This design was run with modified .lib files in place of the original ASAP7 PDK's. Gate delays, capacitances and power were changed (see the excerpt below), so these are not the results of the original ASAP7. The PDK's .lef, .gds and wire RC files are unchanged.

--- src/rtl/riscv_pkg.sv ---
// Shared RV32I field codes, opcode constants, encoder state type and the
// field-to-word packing function used by the instruction encoder.
package riscv_pkg;

  localparam logic [2:0] FMT_I = 3'b000;
  localparam logic [2:0] FMT_S = 3'b001;
  localparam logic [2:0] FMT_B = 3'b010;
  localparam logic [2:0] FMT_J = 3'b011;
  localparam logic [2:0] FMT_U = 3'b100;
  localparam logic [2:0] FMT_R = 3'b101;

  localparam logic [6:0] OP_RTYPE  = 7'b0110011;
  localparam logic [6:0] OP_ITYPE  = 7'b0010011;
  localparam logic [6:0] OP_LOAD   = 7'b0000011;
  localparam logic [6:0] OP_STORE  = 7'b0100011;
  localparam logic [6:0] OP_BRANCH = 7'b1100011;
  localparam logic [6:0] OP_JAL    = 7'b1101111;
  localparam logic [6:0] OP_JALR   = 7'b1100111;
  localparam logic [6:0] OP_LUI    = 7'b0110111;

  typedef enum logic [1:0] {
    ST_LOAD  = 2'd0,
    ST_DRAIN = 2'd1,
    ST_DONE  = 2'd2
  } enc_state_e;

  // Formats 11x fall through to R so an unchecked build still emits a word.
  function automatic logic [31:0] encode_instr(
    input logic [2:0]  fmt,
    input logic [6:0]  op,
    input logic [2:0]  f3,
    input logic        f7b5,
    input logic [4:0]  rd,
    input logic [4:0]  rs1,
    input logic [4:0]  rs2,
    input logic [31:0] imm
  );
    logic [31:0] w;
    logic [6:0]  hi7;
    hi7 = {1'b0, f7b5, 5'b00000};
    case (fmt)
      FMT_I: begin
        if (op == OP_ITYPE && (f3 == 3'b001 || f3 == 3'b101))
          w = {hi7, imm[4:0], rs1, f3, rd, op};
        else
          w = {imm[11:0], rs1, f3, rd, op};
      end
      FMT_S:   w = {imm[11:5], rs2, rs1, f3, imm[4:0], op};
      FMT_B:   w = {imm[12], imm[10:5], rs2, rs1, f3, imm[4:1], imm[11], op};
      FMT_J:   w = {imm[20], imm[10:1], imm[11], imm[19:12], rd, op};
      FMT_U:   w = {imm[31:12], rd, op};
      default: w = {hi7, rs2, rs1, f3, rd, op};
    endcase
    return w;
  endfunction

endpackage

--- src/rtl/instr_fifo.sv ---
// Show-ahead FIFO: head is valid whenever count is non-zero.
module instr_fifo #(
  parameter int DEPTH = 4,
  parameter int WIDTH = 32
) (
  input  logic                     clk,
  input  logic                     rst_n,
  input  logic                     flush,
  input  logic                     push,
  input  logic [WIDTH-1:0]         push_data,
  input  logic                     pop,
  output logic [WIDTH-1:0]         head,
  output logic                     empty,
  output logic [$clog2(DEPTH):0]   count
);

  localparam int PW = $clog2(DEPTH);

  logic [WIDTH-1:0] mem_q [DEPTH];
  logic [WIDTH-1:0] mem_d [DEPTH];
  logic [PW-1:0]    wr_ptr_q, wr_ptr_d;
  logic [PW-1:0]    rd_ptr_q, rd_ptr_d;
  logic [PW:0]      count_q, count_d;

  always_comb begin
    mem_d    = mem_q;
    wr_ptr_d = wr_ptr_q;
    rd_ptr_d = rd_ptr_q;
    count_d  = count_q;
    if (flush) begin
      wr_ptr_d = '0;
      rd_ptr_d = '0;
      count_d  = '0;
    end else begin
      if (push) begin
        mem_d[wr_ptr_q] = push_data;
        wr_ptr_d        = wr_ptr_q + PW'(1);
      end
      if (pop)
        rd_ptr_d = rd_ptr_q + PW'(1);
      case ({push, pop})
        2'b10:   count_d = count_q + (PW+1)'(1);
        2'b01:   count_d = count_q - (PW+1)'(1);
        default: count_d = count_q;
      endcase
    end
  end

  always_ff @(posedge clk or negedge rst_n) begin
    if (!rst_n) begin
      for (int i = 0; i < DEPTH; i++) mem_q[i] <= '0;
      wr_ptr_q <= '0;
      rd_ptr_q <= '0;
      count_q  <= '0;
    end else begin
      mem_q    <= mem_d;
      wr_ptr_q <= wr_ptr_d;
      rd_ptr_q <= rd_ptr_d;
      count_q  <= count_d;
    end
  end

  assign head  = mem_q[rd_ptr_q];
  assign empty = (count_q == '0);
  assign count = count_q;

endmodule

--- src/rtl/instr_encoder.sv ---
// Packs field-level requests into RV32I words and streams them to imem.
// Define INSTR_ENCODER_CHECK_EN to reject illegal requests and raise err.
//
// state    | meaning
// ST_LOAD  | accepting requests
// ST_DRAIN | no new requests; flushing encode register and FIFO
// ST_DONE  | all words written; idle until restart or reset
module instr_encoder
  import riscv_pkg::*;
#(
  parameter int                DEPTH     = 4,
  parameter int                ADDR_W    = 32,
  parameter logic [ADDR_W-1:0] BASE_ADDR = '0
) (
  input  logic              clk,
  input  logic              rst_n,
  input  logic              restart,
  input  logic              finish,
  input  logic              req_valid,
  output logic              req_ready,
  input  logic [2:0]        req_fmt,
  input  logic [6:0]        req_op,
  input  logic [2:0]        req_funct3,
  input  logic              req_funct7b5,
  input  logic [4:0]        req_rd,
  input  logic [4:0]        req_rs1,
  input  logic [4:0]        req_rs2,
  input  logic [31:0]       req_imm,
  output logic              wr_valid,
  input  logic              wr_ready,
  output logic [ADDR_W-1:0] wr_addr,
  output logic [31:0]       wr_data,
  output logic [ADDR_W-1:0] words,
  output logic              done,
  output logic              err
);

  localparam int CW = $clog2(DEPTH) + 1;

  enc_state_e        state_q, state_d;
  logic              enc_valid_q, enc_valid_d;
  logic [31:0]       enc_data_q, enc_data_d;
  logic [ADDR_W-1:0] wr_addr_q, wr_addr_d;
  logic [ADDR_W-1:0] words_q, words_d;

  logic [31:0]       fifo_head;
  logic              fifo_empty;
  logic [CW-1:0]     fifo_count;
  logic [CW-1:0]     occupancy;
  logic              accept, pop, push, drained_next, illegal;

  assign occupancy = fifo_count + CW'(enc_valid_q);
  assign accept    = req_valid && req_ready;
  assign wr_valid  = !fifo_empty;
  assign pop       = wr_valid && wr_ready && !restart;
  assign push      = enc_valid_q && !restart;
  // Empty after this edge: nothing in the encode register and the last
  // FIFO word (if any) leaves on this edge.
  assign drained_next = !enc_valid_q &&
                        ((fifo_count == '0) || (fifo_count == CW'(1) && pop));

  instr_fifo #(.DEPTH(DEPTH), .WIDTH(32)) u_fifo (
    .clk       (clk),
    .rst_n     (rst_n),
    .flush     (restart),
    .push      (push),
    .push_data (enc_data_q),
    .pop       (pop),
    .head      (fifo_head),
    .empty     (fifo_empty),
    .count     (fifo_count)
  );

  always_ff @(posedge clk or negedge rst_n) begin
    if (!rst_n) state_q <= ST_LOAD;
    else        state_q <= state_d;
  end

  always_comb begin
    state_d = state_q;
    if (restart) begin
      state_d = ST_LOAD;
    end else begin
      case (state_q)
        ST_LOAD:  if (finish) state_d = ST_DRAIN;
        ST_DRAIN: if (drained_next) state_d = ST_DONE;
        ST_DONE:  state_d = ST_DONE;
        default:  state_d = ST_LOAD;
      endcase
    end
  end

  always_comb begin
    req_ready = (state_q == ST_LOAD) && !restart && (occupancy < CW'(DEPTH));
    done      = (state_q == ST_DONE);
  end

`ifdef INSTR_ENCODER_CHECK_EN
  logic err_q, err_d;

  always_comb begin
    case (req_fmt)
      FMT_I, FMT_S: illegal = (req_imm[31:11] != {21{req_imm[11]}});
      FMT_B:        illegal = req_imm[0] || (req_imm[31:12] != {20{req_imm[12]}});
      FMT_J:        illegal = req_imm[0] || (req_imm[31:20] != {12{req_imm[20]}});
      FMT_U, FMT_R: illegal = 1'b0;
      default:      illegal = 1'b1;
    endcase
  end

  always_comb begin
    err_d = err_q;
    if (restart)                 err_d = 1'b0;
    else if (accept && illegal)  err_d = 1'b1;
  end

  always_ff @(posedge clk or negedge rst_n) begin
    if (!rst_n) err_q <= 1'b0;
    else        err_q <= err_d;
  end

  assign err = err_q;
`else
  assign illegal = 1'b0;
  assign err     = 1'b0;
`endif

  always_comb begin
    enc_valid_d = accept && !illegal;
    enc_data_d  = enc_data_q;
    if (accept)
      enc_data_d = encode_instr(req_fmt, req_op, req_funct3, req_funct7b5,
                                req_rd, req_rs1, req_rs2, req_imm);
    wr_addr_d = wr_addr_q;
    words_d   = words_q;
    if (restart) begin
      wr_addr_d = BASE_ADDR;
      words_d   = '0;
    end else if (pop) begin
      wr_addr_d = wr_addr_q + ADDR_W'(4);
      words_d   = words_q + ADDR_W'(1);
    end
  end

  always_ff @(posedge clk or negedge rst_n) begin
    if (!rst_n) begin
      enc_valid_q <= 1'b0;
      enc_data_q  <= '0;
      wr_addr_q   <= BASE_ADDR;
      words_q     <= '0;
    end else begin
      enc_valid_q <= enc_valid_d;
      enc_data_q  <= enc_data_d;
      wr_addr_q   <= wr_addr_d;
      words_q     <= words_d;
    end
  end

  assign wr_addr = wr_addr_q;
  assign words   = words_q;
  assign wr_data = fifo_empty ? 32'h0 : fifo_head;

endmodule

--- config.mk ---
export PLATFORM = asap7
export DESIGN_NAME = instr_encoder
export DESIGN_NICKNAME = d
export VERILOG_FILES = /design/src/rtl/riscv_pkg.sv /design/src/rtl/instr_fifo.sv /design/src/rtl/instr_encoder.sv
export SDC_FILE = /design/constraint.sdc
export NUM_CORES = 1
export LEC_CHECK = 0
export BC_NLDM_LIB_FILES = /design/modified/asap7sc7p5t_AO_RVT_FF_nldm_211120.lib /design/modified/asap7sc7p5t_INVBUF_RVT_FF_nldm_220122.lib /design/modified/asap7sc7p5t_OA_RVT_FF_nldm_211120.lib /design/modified/asap7sc7p5t_SIMPLE_RVT_FF_nldm_211120.lib /design/modified/asap7sc7p5t_SEQ_RVT_FF_nldm_220123.lib
export BUFFER_PORTS_ARGS = -buffer_cell BUFx2_ASAP7_75t_R
export CAP_MARGIN = 15
export CORE_ASPECT_RATIO = 0.5
export CORE_MARGIN = 1.2
export CORE_UTILIZATION = 35
export CORNER = BC
export DETAILED_ROUTE_END_ITERATION = 8
export SKIP_LAST_GASP = 1
export SLEW_MARGIN = 10
export SYNTH_ARGS = -nofsm -noshare
export SYNTH_HDL_FRONTEND = slang
export SYNTH_SLANG_ARGS = --single-unit
--- constraint.sdc ---
# times in ps, capacitances in fF
create_clock -name clk -period 253 [get_ports clk]
set_input_delay 50.6 -clock clk [delete_from_list [all_inputs] [get_ports clk]]
set_output_delay 50.6 -clock clk [all_outputs]
set_load 10 [all_outputs]
--- asap7_excerpts/config.mk ---
# Some lines of asap7/config.mk
# A value set with ?= is a default, which the design's own settings replace.
export DONT_USE_CELLS          = *x1p*_ASAP7* *xp*_ASAP7*
export DONT_USE_CELLS          += SDF* ICG*
export MIN_ROUTING_LAYER       ?= M2
export MIN_CLK_ROUTING_LAYER   ?= M4
export MAX_ROUTING_LAYER       ?= M7
--- asap7_excerpts/tech.lef ---
# Some lines of asap7/lef/asap7_tech_1x_201209.lef
LAYER M1
  TYPE ROUTING ;
  DIRECTION VERTICAL ;
  PITCH 0.036 ;
  WIDTH 0.018 ;
END M1
LAYER M2
  TYPE ROUTING ;
  DIRECTION HORIZONTAL ;
  WIDTH 0.018 ;
  PITCH 0.045 0.036 ;
END M2
LAYER M3
  TYPE ROUTING ;
  DIRECTION VERTICAL ;
  PITCH 0.036 ;
  WIDTH 0.018 ;
END M3
LAYER M4
  TYPE ROUTING ;
  DIRECTION HORIZONTAL ;
  PITCH 0.048 ;
  WIDTH 0.024 ;
END M4
LAYER M5
  TYPE ROUTING ;
  DIRECTION VERTICAL ;
  PITCH 0.048 ;
  WIDTH 0.024 ;
END M5
LAYER M6
  TYPE ROUTING ;
  DIRECTION HORIZONTAL ;
  PITCH 0.064 ;
  WIDTH 0.032 ;
END M6
LAYER M7
  TYPE ROUTING ;
  DIRECTION VERTICAL ;
  PITCH 0.064 ;
  WIDTH 0.032 ;
  TYPE ROUTING ;
  DIRECTION VERTICAL ;
END M7
# Some lines of asap7/lef/asap7sc7p5t_28_R_1x_220121a.lef
SITE asap7sc7p5t
  CLASS CORE ;
  SIZE 0.054 BY 0.270 ;
END asap7sc7p5t
--- asap7_excerpts/setRC.tcl ---
# Some lines of asap7/setRC.tcl
# Resistance in kohm and capacitance in fF, per um of wire. Final timing uses extracted values instead.
set_layer_rc -layer M2 -resistance 4.62311E-02 -capacitance 1.84542E-01
set_layer_rc -layer M3 -resistance 3.63251E-02 -capacitance 1.53955E-01
set_layer_rc -layer M4 -resistance 2.03083E-02 -capacitance 1.89434E-01
set_layer_rc -layer M5 -resistance 1.93005E-02 -capacitance 1.71593E-01
set_layer_rc -layer M6 -resistance 1.18619E-02 -capacitance 1.76146E-01
set_layer_rc -layer M7 -resistance 1.25311E-02 -capacitance 1.47030E-01
set_wire_rc -signal -resistance 3.23151E-02 -capacitance 1.73323E-01
set_wire_rc -clock -resistance 5.13971E-02 -capacitance 1.44549E-01
--- asap7_excerpts/modified/cells.lib ---
/* Modified .lib (not the original ASAP7 values) */
/* Excerpt of the modified library that the flow read. Cells: for some kinds of gate, the type with
   the most instances after synthesis (run 1). It also covers part of the worst setup path after
   synthesis (run 1). Delay tables are given for some arcs of that path, cut to the rows and columns
   near its slews and loads. The other tables are samples, cut to their first index points. All
   files have the units and conditions of the first. Other cells, attributes and tables are omitted.
   */
/* /design/modified/asap7sc7p5t_AO_RVT_FF_nldm_211120.lib (modified) */
library (asap7sc7p5t_AO_RVT_FF_nldm_211120) {
  delay_model : table_lookup;
  capacitive_load_unit (1,ff);
  leakage_power_unit : "1pW";
  time_unit : "1ps";
  voltage_unit : "1V";
  nom_voltage : 0.77;
  lu_table_template (delay_template_7x7_x1) {
    variable_1 : input_net_transition;
    variable_2 : total_output_net_capacitance;
  }
  cell (AOI21x1_ASAP7_75t_R) {
    area : 0.11664;
    leakage_power () {
      value : 185.823;
    }
    pin (Y) {
      direction : output;
      function : "(!A1 * !B) + (!A2 * !B)";
      max_capacitance : 23.04;
      timing () {
        related_pin : "A1";
        timing_sense : negative_unate;
        timing_type : combinational;
        cell_rise (delay_template_7x7_x1) {
          index_1 ("5, 10, 20");
          index_2 ("0.36, 0.72");
          values ( \
            "4.47611, 5.25328", \
            "5.18126, 6.04524", \
            "6.14603, 7.14086" \
          );
        }
      }
    }
    pin (A1) {
      direction : input;
      capacitance : 1.28938;
    }
    pin (A2) {
      direction : input;
      capacitance : 1.13336;
    }
    pin (B) {
      direction : input;
      capacitance : 1.29128;
    }
  }
}
/* /design/modified/asap7sc7p5t_INVBUF_RVT_FF_nldm_220122.lib (modified) */
library (asap7sc7p5t_INVBUF_RVT_FF_nldm_211120) {
  lu_table_template (delay_template_7x7_x1) {
    variable_1 : input_net_transition;
    variable_2 : total_output_net_capacitance;
  }
  cell (BUFx2_ASAP7_75t_R) {
    area : 0.0729;
    leakage_power () {
      value : 122.64;
    }
    pin (Y) {
      direction : output;
      function : "A";
      max_capacitance : 92.16;
    }
    pin (A) {
      direction : input;
      capacitance : 0.617435;
    }
  }
  cell (BUFx6f_ASAP7_75t_R) {
    area : 0.1458;
    pin (Y) {
      direction : output;
      function : "A";
      max_capacitance : 184.32;
      timing () {
        related_pin : "A";
        timing_sense : positive_unate;
        timing_type : combinational;
        cell_fall (delay_template_7x7_x1) {
          index_1 ("10, 20");
          index_2 ("2.88, 5.76, 11.52");
          values ( \
            "13.3651, 14.9841, 17.745", \
            "16.4406, 18.0847, 20.795" \
          );
        }
      }
    }
    pin (A) {
      direction : input;
      capacitance : 1.42648;
    }
  }
  cell (INVx1_ASAP7_75t_R) {
    area : 0.04374;
    leakage_power () {
      value : 37.1825;
    }
    pin (Y) {
      direction : output;
      function : "!A";
      max_capacitance : 46.08;
      timing () {
        related_pin : "A";
        timing_sense : negative_unate;
        timing_type : combinational;
        cell_rise (delay_template_7x7_x1) {
          index_1 ("5, 10");
          index_2 ("0.72, 1.44");
          values ( \
            "3.75808, 5.18704", \
            "4.82754, 6.40386" \
          );
        }
      }
    }
    pin (A) {
      direction : input;
      capacitance : 0.622182;
    }
  }
}
/* /design/modified/asap7sc7p5t_OA_RVT_FF_nldm_211120.lib (modified) */
library (asap7sc7p5t_OA_RVT_FF_nldm_211120) {
  lu_table_template (delay_template_7x7_x1) {
    variable_1 : input_net_transition;
    variable_2 : total_output_net_capacitance;
  }
  power_lut_template (power_template_7x7_x1) {
    variable_1 : input_transition_time;
    variable_2 : total_output_net_capacitance;
  }
  cell (OA21x2_ASAP7_75t_R) {
    area : 0.10206;
    leakage_power () {
      value : 242.706;
    }
    pin (Y) {
      direction : output;
      function : "(A1 * B) + (A2 * B)";
      max_capacitance : 92.16;
      internal_power () {
        related_pin : "B";
        when : "(!A1 * A2)";
        rise_power (power_template_7x7_x1) {
          index_1 ("5, 10, 20");
          index_2 ("1.44, 2.88, 5.76");
          values ( \
            "0.185724, 0.194319, 0.203897", \
            "0.180677, 0.188702, 0.198789", \
            "0.176609, 0.182351, 0.185889" \
          );
        }
      }
    }
    pin (A1) {
      direction : input;
      capacitance : 0.618357;
    }
    pin (A2) {
      direction : input;
      capacitance : 0.64849;
    }
    pin (B) {
      direction : input;
      capacitance : 0.636321;
    }
  }
  cell (OAI21x1_ASAP7_75t_R) {
    area : 0.11664;
    pin (Y) {
      direction : output;
      function : "(!A1 * !A2) + (!B)";
      max_capacitance : 46.08;
      timing () {
        related_pin : "A2";
        timing_sense : negative_unate;
        timing_type : combinational;
        cell_rise (delay_template_7x7_x1) {
          index_1 ("20, 40, 80");
          index_2 ("0.72, 1.44");
          values ( \
            "8.60406, 10.3662", \
            "10.7484, 12.9002", \
            "13.9542, 16.6197" \
          );
        }
      }
    }
    pin (A1) {
      direction : input;
      capacitance : 1.23921;
    }
    pin (A2) {
      direction : input;
      capacitance : 1.07892;
    }
    pin (B) {
      direction : input;
      capacitance : 1.37889;
    }
  }
}
/* /design/modified/asap7sc7p5t_SIMPLE_RVT_FF_nldm_211120.lib (modified) */
library (asap7sc7p5t_SIMPLE_RVT_FF_nldm_250407) {
  lu_table_template (delay_template_7x7) {
    variable_1 : input_net_transition;
    variable_2 : total_output_net_capacitance;
  }
  power_lut_template (power_template_7x7) {
    variable_1 : input_transition_time;
    variable_2 : total_output_net_capacitance;
  }
  cell (AND2x2_ASAP7_75t_R) {
    area : 0.08748;
    cell_leakage_power : 162.673;
    leakage_power () {
      value : 162.673;
    }
    pin (Y) {
      direction : output;
      function : "(A * B)";
      max_capacitance : 92.16;
    }
    pin (A) {
      direction : input;
      capacitance : 0.548561;
    }
    pin (B) {
      direction : input;
      capacitance : 0.559701;
    }
  }
  cell (AND3x2_ASAP7_75t_R) {
    area : 0.10206;
    pin (Y) {
      direction : output;
      function : "(A * B * C)";
      max_capacitance : 92.16;
      timing () {
        related_pin : "C";
        timing_sense : positive_unate;
        timing_type : combinational;
        cell_rise (delay_template_7x7) {
          index_1 ("10, 20");
          index_2 ("1.44, 2.88");
          values ( \
            "18.1075, 20.5665", \
            "19.1806, 21.6409" \
          );
        }
      }
    }
    pin (A) {
      direction : input;
      capacitance : 0.634502;
    }
    pin (B) {
      direction : input;
      capacitance : 0.593965;
    }
    pin (C) {
      direction : input;
      capacitance : 0.626152;
    }
  }
  cell (NAND2x1_ASAP7_75t_R) {
    area : 0.08748;
    cell_leakage_power : 110.264;
    leakage_power () {
      value : 110.264;
    }
    pin (Y) {
      direction : output;
      function : "(!A) + (!B)";
      max_capacitance : 46.08;
      timing () {
        related_pin : "A";
        timing_sense : negative_unate;
        timing_type : combinational;
        cell_rise (delay_template_7x7) {
          index_1 ("5, 10, 20");
          index_2 ("0.72, 1.44");
          values ( \
            "9.15083, 11.5135", \
            "11.0849, 13.4617", \
            "14.5073, 17.3353" \
          );
        }
      }
      internal_power () {
        related_pin : "B";
        rise_power (power_template_7x7) {
          index_1 ("5, 10");
          index_2 ("0.72, 1.44, 2.88");
          values ( \
            "0.181294, 0.198213, 0.213694", \
            "0.165351, 0.18003, 0.197104" \
          );
        }
      }
    }
    pin (A) {
      direction : input;
      capacitance : 0.895553;
    }
    pin (B) {
      direction : input;
      capacitance : 0.896856;
    }
  }
  cell (NOR2x1_ASAP7_75t_R) {
    area : 0.08748;
    cell_leakage_power : 52.7538;
    leakage_power () {
      value : 52.7538;
    }
    pin (Y) {
      direction : output;
      function : "(!A * !B)";
      max_capacitance : 46.08;
      timing () {
        related_pin : "A";
        timing_sense : negative_unate;
        timing_type : combinational;
        cell_rise (delay_template_7x7) {
          index_1 ("5, 10");
          index_2 ("0.72, 1.44, 2.88");
          values ( \
            "5.21697, 6.66946, 9.51034", \
            "6.15405, 7.6529, 10.508" \
          );
        }
      }
    }
    pin (A) {
      direction : input;
      capacitance : 1.13302;
    }
    pin (B) {
      direction : input;
      capacitance : 1.14836;
    }
  }
  cell (OR3x1_ASAP7_75t_R) {
    area : 0.08748;
    cell_leakage_power : 125.228;
    leakage_power () {
      value : 125.228;
    }
    pin (Y) {
      direction : output;
      function : "(A) + (B) + (C)";
      max_capacitance : 46.08;
    }
    pin (A) {
      direction : input;
      capacitance : 0.490271;
    }
    pin (B) {
      direction : input;
      capacitance : 0.45989;
    }
    pin (C) {
      direction : input;
      capacitance : 0.484701;
    }
  }
  cell (OR4x1_ASAP7_75t_R) {
    area : 0.10206;
    pin (Y) {
      direction : output;
      function : "(A) + (B) + (C) + (D)";
      max_capacitance : 46.08;
      timing () {
        related_pin : "A";
        timing_sense : positive_unate;
        timing_type : combinational;
        cell_fall (delay_template_7x7) {
          index_1 ("10, 20, 40");
          index_2 ("0.72, 1.44");
          values ( \
            "20.4742, 23.0651", \
            "22.9084, 25.4867", \
            "27.2981, 29.9673" \
          );
        }
      }
      timing () {
        related_pin : "B";
        timing_sense : positive_unate;
        timing_type : combinational;
        cell_fall (delay_template_7x7) {
          index_1 ("5, 10");
          index_2 ("2.88, 5.76");
          values ( \
            "28.1902, 35.3145", \
            "29.0361, 36.1641" \
          );
        }
      }
    }
    pin (A) {
      direction : input;
      capacitance : 0.492698;
    }
    pin (B) {
      direction : input;
      capacitance : 0.460234;
    }
    pin (C) {
      direction : input;
      capacitance : 0.459251;
    }
    pin (D) {
      direction : input;
      capacitance : 0.472832;
    }
  }
  cell (OR4x2_ASAP7_75t_R) {
    area : 0.11664;
    pin (Y) {
      direction : output;
      function : "(A) + (B) + (C) + (D)";
      max_capacitance : 92.16;
      timing () {
        related_pin : "D";
        timing_sense : positive_unate;
        timing_type : combinational;
        cell_fall (delay_template_7x7) {
          index_1 ("5, 10, 20");
          index_2 ("1.44, 2.88, 5.76");
          values ( \
            "28.4438, 31.3947, 36.1148", \
            "29.1703, 32.1203, 36.8365", \
            "30.4902, 33.4387, 38.1582" \
          );
        }
      }
    }
    pin (A) {
      direction : input;
      capacitance : 0.492715;
    }
    pin (B) {
      direction : input;
      capacitance : 0.460477;
    }
    pin (C) {
      direction : input;
      capacitance : 0.458762;
    }
    pin (D) {
      direction : input;
      capacitance : 0.472286;
    }
  }
  cell (TIEHIx1_ASAP7_75t_R) {
    area : 0.04374;
    cell_leakage_power : 1.00322;
    leakage_power () {
      value : 1.00322;
    }
    pin (H) {
      direction : output;
      function : "1";
    }
  }
  cell (XNOR2x2_ASAP7_75t_R) {
    area : 0.16038;
    cell_leakage_power : 214.567;
    leakage_power () {
      value : 214.567;
    }
    pin (Y) {
      direction : output;
      function : "(A * B) + (!A * !B)";
      max_capacitance : 92.16;
      timing () {
        related_pin : "A";
        timing_sense : non_unate;
        timing_type : combinational;
        cell_rise (delay_template_7x7) {
          index_1 ("5, 10, 20");
          index_2 ("1.44, 2.88");
          values ( \
            "27.9927, 31.0536", \
            "29.5524, 32.6207", \
            "32.2824, 35.3468" \
          );
        }
      }
    }
    pin (A) {
      direction : input;
      capacitance : 0.833325;
    }
    pin (B) {
      direction : input;
      capacitance : 0.781042;
    }
  }
}
/* /design/modified/asap7sc7p5t_SEQ_RVT_FF_nldm_220123.lib (modified) */
library (asap7sc7p5t_SEQ_RVT_FF_nldm_220123) {
  lu_table_template (delay_template_7x7) {
    variable_1 : input_net_transition;
    variable_2 : total_output_net_capacitance;
  }
  power_lut_template (passive_power_template_7x1) {
    variable_1 : input_transition_time;
  }
  cell (DFFASRHQNx1_ASAP7_75t_R) {
    area : 0.37908;
    leakage_power () {
      value : 221.178;
    }
    pin (QN) {
      direction : output;
      function : "IQN";
      max_capacitance : 46.08;
      timing () {
        related_pin : "CLK";
        timing_sense : non_unate;
        timing_type : rising_edge;
        cell_fall (delay_template_7x7) {
          index_1 ("5, 10");
          index_2 ("2.88, 5.76");
          values ( \
            "61.2511, 73.8708", \
            "63.2658, 75.8816" \
          );
        }
      }
    }
    pin (CLK) {
      direction : input;
      capacitance : 0.467931;
      internal_power () {
        when : "(!D * !RESETN * !SETN * !QN)";
        rise_power (passive_power_template_7x1) {
          index_1 ("5, 10");
          values ( \
            "0.32112, 0.316474" \
          );
        }
      }
    }
    pin (D) {
      direction : input;
      capacitance : 0.579789;
    }
    pin (RESETN) {
      direction : input;
      capacitance : 0.746705;
    }
    pin (SETN) {
      direction : input;
      capacitance : 1.08295;
    }
    ff (IQN,IQNN) {
      clear : "!SETN";
      clocked_on : "CLK";
      next_state : "!D";
      preset : "!RESETN";
    }
  }
}
# results with the modified .lib
# Use of the excerpt's cells after synthesis (run 1)

Instances and area:

| cell type                     | count | total area (um^2) |
|---|---|---|
| DFFASRHQNx1                   | 232   | 87.947 |
| NAND2x1                       | 170   | 14.872 |
| INVx1                         | 151   | 6.605 |
| OA21x2                        | 132   | 13.472 |
| AND2x2                        | 94    | 8.223 |
| BUFx2                         | 79    | 5.759 |
| AOI21x1                       | 59    | 6.882 |
| OR3x1                         | 38    | 3.324 |
| OR4x1                         | 35    | 3.572 |
| XNOR2x2                       | 24    | 3.849 |
| OAI21x1                       | 19    | 2.216 |
| NOR2x1                        | 13    | 1.137 |
| BUFx6f                        | 2     | 0.292 |
| AND3x2                        | 2     | 0.204 |
| OR4x2                         | 1     | 0.117 |
| TIEHIx1                       | 1     | 0.044 |
| types not in the excerpt (21) | 228   | 25.996 |
| all cells                     | 1280  | 184.510 |

# Slew, load and delay along the worst setup path after synthesis (run 1)

No wires, ideal clock.

Kind: flip-flop to flip-flop
Clock arrival at the launching flip-flop: 0.0 ps

Arcs:

| cell type   | pins      | edges        | slew at the input (ps) | output load (fF) | cell delay (ps) |
|---|---|---|---|---|---|
| DFFASRHQNx1 | CLK -> QN | rise -> fall | 0.0                    | 3.39             | 61.5 |
| OR4x1       | A -> Y    | fall -> fall | 38.3                   | 1.42             | 29.5 |
| BUFx6f      | A -> Y    | fall -> fall | 12.7                   | 5.43             | 15.6 |
| OR4x2       | D -> Y    | fall -> fall | 8.1                    | 3.18             | 32.3 |
| BUFx6f      | A -> Y    | fall -> fall | 15.4                   | 5.50             | 16.5 |
| OR4x1       | B -> Y    | fall -> fall | 8.3                    | 3.71             | 30.8 |
| OAI21x1     | A2 -> Y   | fall -> rise | 22.6                   | 0.63             | 8.6 |
| AND3x2      | C -> Y    | rise -> rise | 10.2                   | 0.58             | 16.7 |

Arrival: 211.6 ps
Data required time: 233.8 ps
Setup slack: 22.2 ps

# results with the modified .lib
==> results of run 1 <==
[power groups by stage]
stage	Combinational (mW)	Sequential [mW]	Clock, mW
2_1_floorplan	1.52	1.77	0
3_3_place_gp	1.86	1.80	0
3_5_place_dp	1.86	1.80	0
4_1_cts	2.08	1.78	0.883
5_1_grt	2.32	1.80	0.920
6_report	2.22	1.78	0.868
[per-layer routing]
| metal | vias up | GRT usage [%] | share of wire [%] |
|---|---|---|---|
| M3 | 705 | 16.0 | 50 |
| M5 | 0 | 1.91 | 4.5 |
| M2 | 7572 | 18.1 | 39 |
| M7 | - | 0 | 0 |
| M6 | 0 | 0 | 0 |
| M4 | 174 | 1.28 | 7.1 |
| M1 | 4872 | - | - |
[synth_stat cells (2+ instances only)]
cell | n | area [um^2]
AND2x2 | 94 | 8.22
AND3x1 | 35 | 3.06
AND3x2 | 2 | 0.204
AO21x1 | 21 | 1.84
AO221x1 | 5 | 0.729
AO32x1 | 4 | 0.467
AOI211x1 | 5 | 0.875
AOI21x1 | 59 | 6.88
BUFx2 | 79 | 5.76
BUFx3 | 2 | 0.175
BUFx6f | 2 | 0.292
DFFASRHQNx1 | 232 | 87.9
INVx1 | 151 | 6.60
NAND2x1 | 170 | 14.9
NOR2x1 | 13 | 1.14
NOR3x1 | 2 | 0.321
OA211x2 | 81 | 9.45
OA21x2 | 132 | 13.5
OAI21x1 | 19 | 2.22
OAI22x1 | 2 | 0.292
OR2x2 | 20 | 1.75
OR3x1 | 38 | 3.32
OR4x1 | 35 | 3.57
OR5x1 | 24 | 2.80
XNOR2x1 | 17 | 2.97
XNOR2x2 | 24 | 3.85
XOR2x2 | 2 | 0.321
[layout make-up]
| type | instances | area, um^2 |
|---|---|---|
| fillers | 2653 | 290 |
| flip-flops and latches | 232 | 87.9 |
| multi-input cells | 811 | 84.6 |
| repair buffers | 264 | 26.9 |
| tie cells | 235 | 10.3 |
| inverters | 152 | 6.68 |
| clock buffers | 19 | 4.96 |
| well taps | 148 | 4.32 |
| clock inverters | 2 | 0.233 |
[kinds of logic after synthesis]
kind of cell / Yosys count / share of synthesized area, %
other cells: 2 / 0.0474
simple gates: 439 / 21.7
buf+inv: 235 / 6.99
xor+xnor: 43 / 3.87
flops: 232 / 47.7
compound gates: 329 / 19.7
[critical path, delay by kind of cell (launching register included)]
family                 cells  cell delay (ps)
flip-flops                 1               52
AO/OA/AOI/OAI              2               36
buffers and inverters      4               74
AND/OR/NAND/NOR            1                7
[stage by stage]
stage	utilization (%)	TNS [ps]	hold WS, ps	setup slack (ps)	std cells
6_report	43.8	-1231	2.54	-41.5	1863
5_1_grt	43.8	-1462	0.374	-50.2	1863
4_1_cts	43.0	-1216	0.232	-39.9	1854
3_5_place_dp	40.9	0	46.6	13.4	1802
3_3_place_gp	40.9	0	46.5	14.7	1802
2_1_floorplan	-	0	28.5	22.2	1513
[worst max path at each step]
stage	start	endpoint	slack, ps
after floorplan	words[7]$_DFFE_PN0P_	words[29]$_DFFE_PN0P_	22
after global placement	u_fifo.rd_ptr_q[0]$_DFFE_PN0P_	wr_data[24]	15
after detailed placement	u_fifo.rd_ptr_q[0]$_DFFE_PN0P_	wr_data[24]	13
after CTS	u_fifo.rd_ptr_q[0]$_DFFE_PN0P_	wr_data[0]	-40
after global routing	u_fifo.rd_ptr_q[0]$_DFFE_PN0P_	wr_data[13]	-50
final	u_fifo.rd_ptr_q[0]$_DFFE_PN0P_	wr_data[13]	-42
[sequential cells by signal, summed over array words and instances, names as in the netlist]
signal / cells
enc_data_q: 32
wr_addr: 30
u_fifo.mem_q: 128
words: 32
u_fifo.rd_ptr_q: 2
u_fifo.count: 3
u_fifo.wr_ptr_q: 2
state_q: 2
enc_valid_q: 1
[timing repair]
action / in CTS / in global routing
setup endpoints to repair: 34 / 37
hold buffers: 16 / 1
endpoints found under the hold margin: 29 / 1
resized for setup: 97 / 69
gates cloned: 7 / 6
setup buffers: 8 / 2
pin swaps: 14 / 43
==> run_results.csv, run 1 <==
group,metric,value,unit
run_status,status,"complete, but fails checks",
run_status,violations,"setup timing",
layout,final_net_count,1776,
global_route,grt_pass1_vias,12000,
die,coreArea,516,um^2
clock_tree,clock_sinks,232,
clock_tree,clk_pin_slew,14,ps
layout,area_growth,22.5,%
place,dp_hpwl,2930,um
synthesis,ys_seq_area_share,47.7,%
min_path,hold_path_class,"in2async",
clock_tree,ctsHtreeMaxLevel,1,
clock_tree,clock_path_buffers,3,
synthesis,synth_seq_cells,232,
worst_setup_path,slowest_delay,52,ps
synthesis,synthFlopType,"DFFASRHQNx1",
power,internal-power,2.85,mW
clock_tree,cts_buffers,13,
synthesis,synth_cell_type_count,37,
power,power_density,21600,mW/mm^2
worst_setup_path,r2r_slack,-0.7,ps
clock_tree,cts_tree,"built",
timing,period_needed,295,ps
power,fin_total_pwr,4.87,mW
global_route,grt_overflow,0,
layout,diodes,0,
die,die_w,34.9,um
die,start_util,35.7,%
job,cap_viol_max_count,0,
layout,final_cell_mix,"DFFASRHQNx1, TIEHIx1, NAND2x1",
worst_setup_path,path_cells,"BUFx3 > BUFx12f > BUFx12f > NAND2x1 > OA211x2 > OA21x2 > BUFx6f",
timing,setup_slack,-41.5,ps
clock_tree,clk_latency,63,ps
routing,drt_pass1_iterations,4,
global_route,grt_usage,7.67,%
synthesis,syn-cell-area,185,um^2
worst_setup_path,critPathCaptureType,"primary output",
timing,finalCritPeriodShare,116,%
die,io_pins,167,
die,die_h,18.6,um
power,power_frac_seq,36.6,%
power,irDropWorstVdd,10.3,mV
power,p_clk_share,17.8,%
routing,drt.antenna.violating_nets,0,
worst_setup_path,r2r-end,"enc_data_q[15]$_DFFE_PN0P_",
power,switching_share,41.5,%
routing,via_count,13300,
clock_tree,cts-root-buf,"BUFx8",
timing,fmax,3400,MHz
routing,drtIter0Drc,337,
routing,drc,0,
synthesis,yosysWarnings,1,
timing,hold_viol_final,0,
worst_setup_path,cpMaxStageDelayCell,"DFFASRHQNx1",
synthesis,netlist_instances,1280,
timing,fin_skew,6.18,ps
worst_setup_path,path_max_fanout,6,
die,rows,59,
worst_setup_path,critPathMostFrequentCell,"BUFx12f",
worst_setup_path,reg2reg_from,"u_fifo.count[1]$_DFFE_PN0P_",
routing,routed_wl,4260,um
layout,layout-drive-gt1-share,38.7,%
routing,wl_m4,304,um
worst_setup_path,arrival,244,ps
routing,vias_per_cell,7.15,
routing,wl_m2,1650,um
timing,worst_slew_pin_slew,157,ps
worst_setup_path,critPathKind,"reg2out",
synthesis,avgSynthCellArea,0.144,um^2
power,p_switching,2.02,mW
routing,wl_m3,2110,um
synthesis,async_flop_share,100,%
routing,wl_per_cell,2.28,um
timing,setup_violations,35,
worst_setup_path,r2r_cells,8,
timing,slew_headroom,51.0,%
die,die_area,650,um^2
worst_setup_path,required,202,ps
place,gp_congestion,0.575,
place,place_area,211,um^2
global_route,grt_pass1_wl,6470,um
worst_setup_path,critPathLaunchType,"register",
timing,final_max_slew_viol_count,0,
power,power_frac_comb,45.6,%
place,portBuffers,163,
timing,rsz0062_at_grt,"yes",
layout,final_area,226,um^2
global_route,grt_max_degree,68,
power,power_leakage,206,nW
Note: power is estimated with default switching activity, not from simulation.
==> run 2: changes to the inputs <==
SLEW_MARGIN = unset   (was 10)
TNS_END_PERCENT = 5   (was unset)
# results with the modified .lib
==> run_results.csv, run 2 (synthesis gave the netlist of run 1 again) <==
group,metric,value,unit
routing,drt_pass1_iterations,4,
global_route,grt_pass1_wl,6420,um
worst_setup_path,path_max_fanout,6,
power,fin_total_pwr,4.69,mW
worst_setup_path,critPathLaunchType,"register",
global_route,grt_overflow,0,
die,rows,59,
clock_tree,clk_latency,63,ps
power,power_density,21100,mW/mm^2
timing,tns,-1265,ps
timing,worst_slew_pin_slew,158,ps
place,gp_congestion,0.575,
timing,finalCritPeriodShare,116,%
worst_setup_path,required,202,ps
layout,diodes,0,
worst_setup_path,reg2reg_from,"wr_addr[7]$_DFFE_PN0P_",
run_status,status,"complete, but fails checks",
worst_setup_path,slowest_delay,53,ps
layout,largest_register_ffs,128,
clock_tree,clock_sinks,232,
routing,wl_per_cell,2.28,um
clock_tree,ctsHtreeMaxLevel,1,
layout,largest_register,"u_fifo.mem_q",
global_route,grt_max_degree,68,
place,dp_hpwl,2930,um
layout,final_cell_mix,"DFFASRHQNx1, TIEHIx1, NAND2x1",
worst_setup_path,critPathCaptureType,"primary output",
clock_tree,cts_buffers,13,
layout,final_net_count,1767,
worst_setup_path,arrival,242,ps
layout,fillers,2668,
clock_tree,cts_tree,"built",
place,portBuffers,163,
place,dp_slack,13.4,ps
timing,period_needed,293,ps
worst_setup_path,critPathMostFrequentCell,"BUFx12f",
worst_setup_path,r2r_cells,5,
timing,holdWs,2.73,ps
layout,area_growth,20.3,%
power,irDropWorstVdd,8.87,mV
job,cap_viol_max_count,0,
min_path,hold_path_class,"in2async",
die,die_h,18.6,um
routing,via_count,13300,
timing,fin_skew,5.93,ps
worst_setup_path,cpLargestDelayFamily,"buffers and inverters",
routing,drt.antenna.violating_nets,0,
timing,fmax,3410,MHz
global_route,grt_usage,7.59,%
worst_setup_path,r2r-end,"wr_addr[25]$_DFFE_PN0P_",
timing,hold_viol_final,0,
layout,layout-drive-gt1-share,37.3,%
die,io_pins,167,
worst_setup_path,critPathKind,"reg2out",
timing,rsz0062_at_grt,"yes",
routing,vias_per_cell,7.16,
routing,drtIter0Drc,324,
worst_setup_path,r2r_slack,18,ps
die,start_util,35.7,%
routing,drc,0,
clock_tree,cts-root-buf,"BUFx8",
worst_setup_path,cp_num_cells,7,
place,place_area,211,um^2
die,coreArea,516,um^2
worst_setup_path,path_cells,"BUFx3 > BUFx12f > BUFx12f > NAND2x1 > OA211x2 > OA21x2 > BUFx6f",
clock_tree,clock_path_buffers,3,
worst_setup_path,cpMaxStageDelayCell,"DFFASRHQNx1",
worst_setup_path,startpoint,"u_fifo.rd_ptr_q[0]$_DFFE_PN0P_",
timing,setup_slack,-40.1,ps
run_status,violations,"setup timing",
timing,slew_headroom,50.5,%
timing,final_max_slew_viol_count,0,
global_route,grt_pass1_vias,11900,
power,power_leakage,197,nW
die,die_w,34.9,um
worst_setup_path,cp_num_buf_inv,4,
timing,setup_violations,34,
worst_setup_path,endpoint,"wr_data[13]",
layout,final_area,222,um^2
clock_tree,clk_pin_slew,15,ps
die,die_area,650,um^2
routing,routed_wl,4220,um
## run 2: per-layer routing
| layer | track usage (%) | routed length (um) | vias up |
|---|---|---|---|
| M1 | - | - | 4854 |
| M2 | 17.8 | 1630 | 7568 |
| M3 | 16.0 | 2100 | 675 |
| M4 | 1.26 | 299 | 174 |
| M5 | 1.92 | 189 | 0 |
| M6 | 0 | 0 | 0 |
| M7 | 0 | 0 | - |
## run 2: worst min path at each step
stage,startpoint,end,slack [ps]
floorplan,rst_n,enc_data_q[0]$_DFFE_PN0P_,28
global placement,u_fifo.mem_q[109]$_DFFE_PN0P_,u_fifo.mem_q[109]$_DFFE_PN0P_,47
detailed placement,u_fifo.mem_q[116]$_DFFE_PN0P_,u_fifo.mem_q[116]$_DFFE_PN0P_,47
CTS,req_imm[5],enc_data_q[25]$_DFFE_PN0P_,0.2
global route,req_imm[28],enc_data_q[28]$_DFFE_PN0P_,0.4
finish,rst_n,u_fifo.mem_q[69]$_DFFE_PN0P_,3
## run 2: power breakdown
group	internal, mW	switching, mW
clock	0.392	0.475
combinational	0.838	1.22
sequential	1.50	0.272
## run 2: stage by stage
| stage | utilization, % | instances |
|---|---|---|
| 2_1_floorplan | - | 1513 |
| 3_3_place_gp | 40.9 | 1802 |
| 3_5_place_dp | 40.9 | 1802 |
| 4_1_cts | 42.6 | 1845 |
| 5_1_grt | 43.0 | 1854 |
| 6_report | 43.0 | 1854 |
## run 2: timing repair
item / 4_1_cts / 5_1_grt
setup buffers: 3 / 0
gates cloned: 3 / 8
pin swaps: 0 / 0
endpoints found under the hold margin: 29 / 1
resized for setup: 57 / 43
hold buffers: 16 / 1
endpoints found under the setup margin: 34 / 34
## run 2: final cells by class
class	count	area, um^2	share of cell area, %
multi-input cells	811	83.6	37.7
tie cells	235	10.3	4.63
clock buffers	19	4.96	2.23
well taps	148	4.32	1.94
repair buffers	255	24.0	10.8
flip-flops and latches	232	87.9	39.6
inverters	152	6.66	3.00
clock inverters	2	0.233	0.105
## run 2: worst reg2reg max path, stage delays in order (launching register included)
cell and delay [ps]:
DFFASRHQNx1 70, OR5x1 35, OR4x1 43, OR5x1 41, XNOR2x1 14, AND2x2 14
